## config.mk

```make
export PLATFORM = asap7
export DESIGN_NAME = rms_frame_buffer_flat
export DESIGN_NICKNAME = d
export VERILOG_FILES = /design/src/rtl/rms_pkg.sv /design/src/rtl/rms_frame_buffer_if.sv /design/src/rtl/rms_frame_mem.sv /design/src/rtl/rms_frame_buffer.sv /design/src/flat_wrapper.sv
export SDC_FILE = /design/constraint.sdc
export NUM_CORES = 1
export LEC_CHECK = 0
export ABC_AREA = 1
export BUFFER_PORTS_ARGS = -buffer_cell BUFx2_ASAP7_75t_R
export CORE_MARGIN = 1.5
export CORE_UTILIZATION = 45
export CORNER = TC
export DETAILED_ROUTE_END_ITERATION = 7
export SYNTH_ARGS = -nofsm -noshare
export SYNTH_HDL_FRONTEND = slang
export SYNTH_SLANG_ARGS = --single-unit
```

## constraint.sdc

```tcl
# times in ps, capacitances in fF
create_clock -name clk -period 420 [get_ports clk]
set_input_delay 21 -clock clk [delete_from_list [all_inputs] [get_ports clk]]
set_output_delay 21 -clock clk [all_outputs]
set_load 3 [all_outputs]
```

## src/rtl/rms_pkg.sv

```systemverilog
// rms_pkg: shared states, error codes and sample width for the RMS frame buffer.
package rms_pkg;

    localparam int SAMPLE_W = 8;

    typedef enum logic [2:0] {
        ST_RESET,
        ST_FILL,
        ST_WAIT,
        ST_CLEAR,
        ST_STREAM,
        ST_DRAIN
    } state_t;

    localparam logic [1:0] ERR_NONE    = 2'b00;
    localparam logic [1:0] ERR_LEN     = 2'b01;
    localparam logic [1:0] ERR_TIMEOUT = 2'b10;

endpackage

```

## src/rtl/rms_frame_buffer_if.sv

```systemverilog
// rms_frame_buffer_if: producer stream plus RMS-engine side of the frame buffer.
interface rms_frame_buffer_if;
    import rms_pkg::*;

    logic [SAMPLE_W-1:0] s_data;
    logic                s_valid;
    logic                s_last;
    logic                s_ready;
    logic [SAMPLE_W-1:0] out_data;
    logic                out_valid;
    logic                storage_reset;
    logic                rms_rdy;
    logic                rms_done;
    logic [1:0]          err_data;
    logic                err_valid;

    modport master (
        output s_data, s_valid, s_last, rms_rdy, rms_done,
        input  s_ready, out_data, out_valid, storage_reset, err_data, err_valid
    );

    modport slave (
        input  s_data, s_valid, s_last, rms_rdy, rms_done,
        output s_ready, out_data, out_valid, storage_reset, err_data, err_valid
    );

endinterface

```

## src/rtl/rms_frame_mem.sv

```systemverilog
// rms_frame_mem: DEPTH x SAMPLE_W register array, sync write, async read.
module rms_frame_mem
    import rms_pkg::*;
#(
    parameter int DEPTH = 16,
    localparam int AW = $clog2(DEPTH)
) (
    input  logic                clk,
    input  logic                we,
    input  logic [AW-1:0]       waddr,
    input  logic [SAMPLE_W-1:0] wdata,
    input  logic [AW-1:0]       raddr,
    output logic [SAMPLE_W-1:0] rdata
);

    logic [SAMPLE_W-1:0] mem_q [DEPTH];

    always_ff @(posedge clk) begin
        if (we) mem_q[waddr] <= wdata;
    end

    assign rdata = mem_q[raddr];

endmodule

```

## src/rtl/rms_frame_buffer.sv

```systemverilog
// rms_frame_buffer: collects one frame, replays it as a gap-free burst to the RMS engine.
// Define RMS_FRAME_TIMEOUT_EN to add the DRAIN watchdog (err_data 10 after TIMEOUT cycles).
module rms_frame_buffer
    import rms_pkg::*;
#(
    parameter int DEPTH   = 16,
    parameter int TIMEOUT = 1024
) (
    input  logic               clk,
    input  logic               rst,
    rms_frame_buffer_if.slave  bus
);

    localparam int CW = $clog2(DEPTH + 1);
    localparam int AW = $clog2(DEPTH);

    state_t              state_q, state_d;
    logic [CW-1:0]       wr_q, wr_d, rd_q, rd_d, len_q, len_d;
    logic [1:0]          err_q, err_d;
    logic [SAMPLE_W-1:0] rdata;
    logic                expired;

    rms_frame_mem #(.DEPTH(DEPTH)) u_mem (
        .clk   (clk),
        .we    (state_q == ST_FILL && bus.s_valid),
        .waddr (wr_q[AW-1:0]),
        .wdata (bus.s_data),
        .raddr (rd_q[AW-1:0]),
        .rdata (rdata)
    );

`ifdef RMS_FRAME_TIMEOUT_EN
    localparam int TW = $clog2(TIMEOUT + 1);
    logic [TW-1:0] tmo_q, tmo_d;
    assign expired = tmo_q == '0;
    // Held at TIMEOUT outside DRAIN, so it is already loaded on entry.
    always_comb tmo_d = (state_q != ST_DRAIN) ? TW'(TIMEOUT) : (expired ? tmo_q : tmo_q - 1'b1);
    always_ff @(posedge clk or negedge rst) begin
        if (!rst) tmo_q <= '0;
        else      tmo_q <= tmo_d;
    end
`else
    assign expired = 1'b0;
`endif

    always_comb begin
        state_d = state_q;
        wr_d    = wr_q;
        rd_d    = rd_q;
        len_d   = len_q;
        err_d   = ERR_NONE;
        case (state_q)
            ST_RESET: state_d = ST_FILL;
            ST_FILL: begin
                if (bus.s_valid) begin
                    wr_d = wr_q + 1'b1;
                    if (bus.s_last || wr_d == CW'(DEPTH)) begin
                        len_d   = wr_d;
                        state_d = ST_WAIT;
                        err_d   = bus.s_last ? ERR_NONE : ERR_LEN;
                    end
                end
            end
            ST_WAIT:  state_d = bus.rms_rdy ? ST_CLEAR : ST_WAIT;
            ST_CLEAR: state_d = ST_STREAM;
            ST_STREAM: begin
                rd_d    = rd_q + 1'b1;
                state_d = (rd_q == len_q - 1'b1) ? ST_DRAIN : ST_STREAM;
            end
            ST_DRAIN: begin
                if (bus.rms_done || expired) begin
                    state_d = ST_FILL;
                    wr_d    = '0;
                    rd_d    = '0;
                    err_d   = bus.rms_done ? ERR_NONE : ERR_TIMEOUT;
                end
            end
            default: state_d = ST_RESET;
        endcase
    end

    always_ff @(posedge clk or negedge rst) begin
        if (!rst) begin
            state_q <= ST_RESET;
            wr_q    <= '0;
            rd_q    <= '0;
            len_q   <= '0;
            err_q   <= ERR_NONE;
        end else begin
            state_q <= state_d;
            wr_q    <= wr_d;
            rd_q    <= rd_d;
            len_q   <= len_d;
            err_q   <= err_d;
        end
    end

    assign bus.s_ready       = state_q == ST_FILL;
    assign bus.storage_reset = state_q == ST_CLEAR;
    assign bus.out_valid     = state_q == ST_STREAM;
    assign bus.out_data      = (state_q == ST_STREAM) ? rdata : '0;
    assign bus.err_data      = err_q;
    assign bus.err_valid     = err_q != ERR_NONE;

endmodule

```

## src/flat_wrapper.sv

```systemverilog
// flat-port wrapper written by rule: the top's interface ports become plain ports
module rms_frame_buffer_flat import rms_pkg::*;
#(
    parameter int DEPTH   = 16,
    parameter int TIMEOUT = 1024
)
  (clk, rst, bus_s_data, bus_s_valid, bus_s_last, bus_rms_rdy, bus_rms_done, bus_s_ready, bus_out_data, bus_out_valid, bus_storage_reset, bus_err_data, bus_err_valid);
  rms_frame_buffer_if bus_i ();
  input  logic clk;
  input  logic rst;
  input wire logic [$bits(bus_i.s_data)-1:0] bus_s_data;
  input wire logic [$bits(bus_i.s_valid)-1:0] bus_s_valid;
  input wire logic [$bits(bus_i.s_last)-1:0] bus_s_last;
  input wire logic [$bits(bus_i.rms_rdy)-1:0] bus_rms_rdy;
  input wire logic [$bits(bus_i.rms_done)-1:0] bus_rms_done;
  output wire logic [$bits(bus_i.s_ready)-1:0] bus_s_ready;
  output wire logic [$bits(bus_i.out_data)-1:0] bus_out_data;
  output wire logic [$bits(bus_i.out_valid)-1:0] bus_out_valid;
  output wire logic [$bits(bus_i.storage_reset)-1:0] bus_storage_reset;
  output wire logic [$bits(bus_i.err_data)-1:0] bus_err_data;
  output wire logic [$bits(bus_i.err_valid)-1:0] bus_err_valid;
  assign bus_i.s_data = bus_s_data;
  assign bus_i.s_valid = bus_s_valid;
  assign bus_i.s_last = bus_s_last;
  assign bus_i.rms_rdy = bus_rms_rdy;
  assign bus_i.rms_done = bus_rms_done;
  assign bus_s_ready = bus_i.s_ready;
  assign bus_out_data = bus_i.out_data;
  assign bus_out_valid = bus_i.out_valid;
  assign bus_storage_reset = bus_i.storage_reset;
  assign bus_err_data = bus_i.err_data;
  assign bus_err_valid = bus_i.err_valid;
  rms_frame_buffer #(.DEPTH(DEPTH), .TIMEOUT(TIMEOUT)) u_core (.clk(clk), .rst(rst), .bus(bus_i));
endmodule
```

# After elaboration in Yosys (flattened, before gate mapping)
# Memories as Yosys holds them, arrays and structs flattened.
# Index checks and enable logic that the tools add are counted.
# Widths: inputs -> output; s select.
[totals] memories=1 in_bits=14 romBits=0 ff_bits=20 ram_bits=128 latchBits=0
[mem_list] memory="u_core.u_mem.mem_q" words=16 width=8 read_ports=1 rd_ports_with_merged_regs=0 wr=1 line_no="rms_frame_mem.sv:16" text="logic [SAMPLE_W-1:0] mem_q [DEPTH];"
[op_classes] order_cmp=0 addsub=3 mux=17 n_reduce_logical=10 div_mod_pow=0 n_shift=0 n_eq_ne=10 mul=0 n_bitwise=0
[ops] cell="$pmux 5 s2" n=2
[ops] cell="$pmux 3 s6" n=1
[ops] cell="$add 5x1->5 const B" n=2
[ops] cell="$mux 5" n=2
[ops] cell="$mux 3" n=3
[ops] cell="$reduce_and 3->1" n=3
[ops] cell="$mux 8" n=1
[ops] cell="$eq 3x2->1 const B" n=2
[ops] cell="$eq 3x3->1 const B" n=2
[ops] cell="$mux 2" n=3
[ops] cell="$reduce_bool 2->1" n=3
[ops] cell="$eq 5x5->1" n=1
[ops] cell="$eq 5x5->1 const B" n=1
[ops] cell="$mux 1" n=5
[ops] cell="$sub 5x1->5 const B" n=1
[ops] cell="$ne 2x2->1 const B" n=2
[ops] cell="$eq 3x1->1 const B" n=1
[ops] cell="$logic_not 3->1" n=1
[ops] cell="$ne 2x1->1 const B" n=1
[ops] cell="$reduce_and 2->1" n=1
[ops] cell="$logic_and 1x1->1" n=1
[ops] cell="$logic_or 1x1->1" n=1

# Longest topological paths before layout
[logic_depth] depth_word=6 depth_mapped=9 ltp_nobuf=7

# Hierarchy
# Synthesis repeated with hierarchy kept, for this count alone.
[hier_totals] cells_unflattened=836 area_unflattened_um2=113.068
[modules_own_cells] mod="rms_frame_mem" instances=1 area_per_inst_um2=93.808 cells_each=699 seq_area_each_um2=37.325
[modules_own_cells] mod="rms_frame_buffer" instances=1 area_per_inst_um2=19.260 cells_each=137 seq_area_each_um2=7.203

# Worst setup path after synthesis
# No wires, ideal clock.
[synth_timing] path_type="flip-flop to flip-flop" from="register u_core.state_q[0]" to="memory u_core.u_mem.mem_q[1][0]" arrival_ps=260.0 setup_time_ps=20.3 path_stages_with_launch=9 period_less_slack_ps=280.3 path_slack_ps=139.7 path_buffers=3 cell_sequence="DFFASRHQNx1 INVx2 AND3x1 BUFx6f NAND2x2 BUFx12f BUFx6f OR4x1 NAND2x2"
[synth_via] elab_chain_len=4
[synth_lines] item="from (decl)" line_no="rms_frame_buffer.sv:17" text="state_t state_q, state_d;"
[synth_lines] item="from (signal assigned)" line_no="rms_frame_buffer.sv:90" text="state_q <= state_d;"
[synth_lines] item="$eq 3x1->1"
[synth_lines] item="net bus_s_ready" line_no="flat_wrapper.sv:16" text="output wire logic [$bits(bus_i.s_ready)-1:0] bus_s_ready;"
[synth_lines] item="$logic_and 1x1->1" line_no="rms_frame_buffer.sv:25" text=".we (state_q == ST_FILL && bus.s_valid),"
[synth_lines] item="$mux 1" line_no="rms_frame_mem.sv:19" text="if (we) mem_q[waddr] <= wdata;"
[synth_lines] item="$mux 1 (not written as such)" line_no="rms_frame_mem.sv:19"
[synth_lines] item="to (decl)" line_no="rms_frame_mem.sv:16"
# The timed path passes the listed nets, and every way through them passes these cells.

# Worst setup path in the final report
[layout_timing] from="register u_core.rd_q[0]" to="output bus_out_data[4]"
[layout_via] elab_chain_len=2
[layout_lines] item="from (decl)" line_no="rms_frame_buffer.sv:18" text="logic [CW-1:0] wr_q, wr_d, rd_q, rd_d, len_q, len_d;"
[layout_lines] item="from (signal assigned)" line_no="rms_frame_buffer.sv:92" text="rd_q <= rd_d;"
[layout_lines] item="$mem_v2 16x8"
[layout_lines] item="$mux 8" line_no="rms_frame_buffer.sv:101" text="assign bus.out_data = (state_q == ST_STREAM) ? rdata : '0;"
[layout_lines] item="to (decl)" line_no="flat_wrapper.sv:17" text="output wire logic [$bits(bus_i.out_data)-1:0] bus_out_data;"
# No other way between the ends.

==> results by group <==
Drt
  • Post-route ant nets: 0
  • Via-to-Cell Ratio: 7.41
  • DR WL/cell: 2.36 um
  • Routed via count: 8,547
  • Initial DRC count: 181
  • DRC Markers: 0
  • Drt pass-1 iters: 3
  • Routed WL: 2.72 mm

Clock tree
  • Clock Sinks: 147
  • TritonCTS clock tree: built
  • Worst-Skew Late Latency: 85 ps
  • Clk Tree Root Cell: BUFx4
  • CTS buffer count: 17
  • H-tree lvl count: 4
  • CTS Buffer Depth: 2
  • Clock slew at reported path FFs: 15 ps
  • Setup bufs post-CTS: 0

Power and ir drop
  • Total power: 0.00243 W
  • Pwr Density: 17,900 nW/um2
  • Maximum vdd drop: 5.13 mV
  • Leakage: 106 nW

Synth
  • Cell taking the most area after synthesis: DFFHQNx1
  • Syn Std Cell Area: 128 um2
  • Top-count cell post-synth: NOR2x1
  • Largest family of logic cells by synthesized area: simple AND/OR/NAND/NOR gates
  • Ranking of synthesized cells by area: DFFHQNx1 (29%), NOR2x1 (10%), NAND2x1 (9.5%), AO21x1 (8.5%), OAI21x1 (8.0%)
  • Top cells by count, synth: NOR2x1 (148), NAND2x1 (140), DFFHQNx1 (128)
  • Asr flop ratio synth: 12.9%
  • Compound-Gate Fraction of Synth Area: 22.1%
  • Top_reg_cell synth: DFFHQNx1
  • Syn_area_per_cell: 0.129 um2
  • Count of unique library cells instantiated by Yosys: 30
  • Seq/Total Area, Yosys: 34.7%
  • Synth Warn #: 1
  • #FFs+latches synth: 147
  • Simple-Gate Fraction of Synth Area: 33.8%
  • Synth top area share: 29.1%
  • XOR/XNOR Fraction of Synth Area: 1.12%
  • Synth Instances: 999
  • Post-synthesis adder-cell area fraction: 0%

Placement
  • Hpwl dp: 1.70 mm
  • Cell count after placement: 1,094
  • Port Buffers: 26
  • GP Congestion: 0.538

STA
  • Final setup violation count: 0
  • Fmax: 2430 MHz
  • Worst hold margin: 3.00 ps
  • Slew headroom: 22.0%
  • RSZ-0062 raised after global routing: false
  • Measured slew at the worst slew-check pin: 249 ps
  • Final setup TNS: 0 ps
  • Clk_skew: 5.49 ps
  • Tmin final: 411 ps
  • Period utilisation layout: 97.9%
  • Fin. Hold Viols: 0
  • Max Slew Vio Count: 0

Global route
  • Global-route wire length before repair: 4.25 mm
  • GRT overflow: 0
  • Largest net degree at the start of global routing: 69
  • Vias in the first global route: 7,778
  • GRT Overall Usage: 8.59%

Floorplan
  • Site row count: 62
  • Die Wd: 19.9 um
  • Initial core utilization: 45.5%
  • Die area: 396 um2
  • # IOs: 28
  • Core Region: 282 um2
  • Die height: 19.9 um

Worst setup path
  • Critical path capture point type: primary output
  • Worst reg-to-reg path cell count: 6
  • Start point of the critical path: u_core.rd_q[0]$_DFFE_PN0P_
  • Reg2Reg Setup Slack: 69 ps
  • Worst reg2reg endpoint: u_core.u_mem.mem_q[6][4]$_DFFE_PP_
  • Critical Path Start Type: flop
  • WP data arrival: 390 ps
  • Max FO, Critical Path: 68
  • R2r startpoint: u_core.wr_q[0]$_DFFE_PN0P_
  • Worst setup path class: reg2out
  • Worst path required time: 399 ps

Final layout
  • Ratio of cells with drive above 1 in the final layout: 14.9%
  • Synthesis-to-finish area growth: 5.42%
  • # diodes: 0
  • Finished Layout Cells: 1,153
  • Layout Nets: 1,031

Hold path
  • Min-delay src: bus_s_data[3]
  • Worst Hold Class: in2reg
  • Min-Delay Path Depth: 3
  • Hold endpoint: u_core.u_mem.mem_q[15][3]$_DFFE_PP_

Job
  • Max cap viols: 0

Status
  • Status: completed
==> registers in the layout, indices dropped and copies added, names as in the netlist <==
| register | cells |
|---|---|
| u_core.wr_q | 5 |
| u_core.u_mem.mem_q | 128 |
| u_core.state_q | 3 |
| u_core.len_q | 5 |
| u_core.rd_q | 5 |
| u_core.bus.err_data | 1 |
==> metal layers <==
layer / up-vias / wire length, um / GRT usage, %
M7: - / 0 / 0
M6: 0 / 0 / 0
M5: 0 / 31 / 1.49
M4: 30 / 169 / 1.61
M3: 346 / 1380 / 17.7
M2: 4795 / 1140 / 20.8
M1: 3376 / - / -
==> per-stage QoR <==
step                instance area, um2  utilization (%)  worst slack, ps
finish                             135             48.0             9.01
global route                       135             48.0             2.47
CTS                                135             48.0             18.1
detailed placement                 128             45.4              101
global placement                   128             45.4             99.4
floorplan                          129                -              140
==> report_power, final <==
group | internal (W) | switching [W]
clock network | 0.000235 | 0.000160
registers | 0.000704 | 0.000126
logic | 0.000449 | 0.000755
total | 0.00139 | 0.00104
==> logic make-up after synthesis <==
| group | after synthesis |
|---|---|
| simple gates | 435 |
| compound gates | 276 |
| flops | 147 |
| buf+inv | 130 |
| xor+xnor | 9 |
| other cells | 2 |
==> critical path, stage by stage, from the launching register on <==
cell	delay [ps]
DFFASRHQNx1	68
BUFx8	58
NOR2x1	32
OAI21x1	25
AOI21x1	17
OAI21x1	25
AOI21x1	14
BUFx2	28
==> placed cells by master (no fill, tap or decap), types with 20 or more instances in the layout <==
cell type	n
NOR2x1	148
NAND2x1	140
DFFHQNx1	128
AO21x1	125
OAI21x1	88
OR4x1	72
BUFx2	59
NAND3x1	49
AOI21x1	45
INVx1	28
BUFx3	20
==> layout make-up <==
class                   count  area, um2
multi-input cells         720       73.2
fillers                  1433        147
clock inverters             2      0.146
clock buffers              29       4.96
well taps                 124       3.62
repair buffers             79       6.50
tie cells                  20      0.875
flip-flops and latches    147       44.5
inverters                  32       1.47
==> worst max-delay path by stage <==
stage	endpoint	slack (ps)
final	bus_out_data[4]	9
after detailed placement	u_core.u_mem.mem_q[11][6]$_DFFE_PP_	101
after CTS	bus_out_data[2]	18
after floorplan	u_core.u_mem.mem_q[1][0]$_DFFE_PP_	140
after global placement	u_core.u_mem.mem_q[11][6]$_DFFE_PP_	99
after global routing	bus_out_data[4]	2
==> repair_timing <==
item / 4_1_cts / 5_1_grt
endpoints found under the hold margin: 79 / 0
gates resized for setup: 0 / 1
endpoints found under the setup margin: 0 / 1
hold buffers: 28 / 0
(Power assumes the default switching activity.)
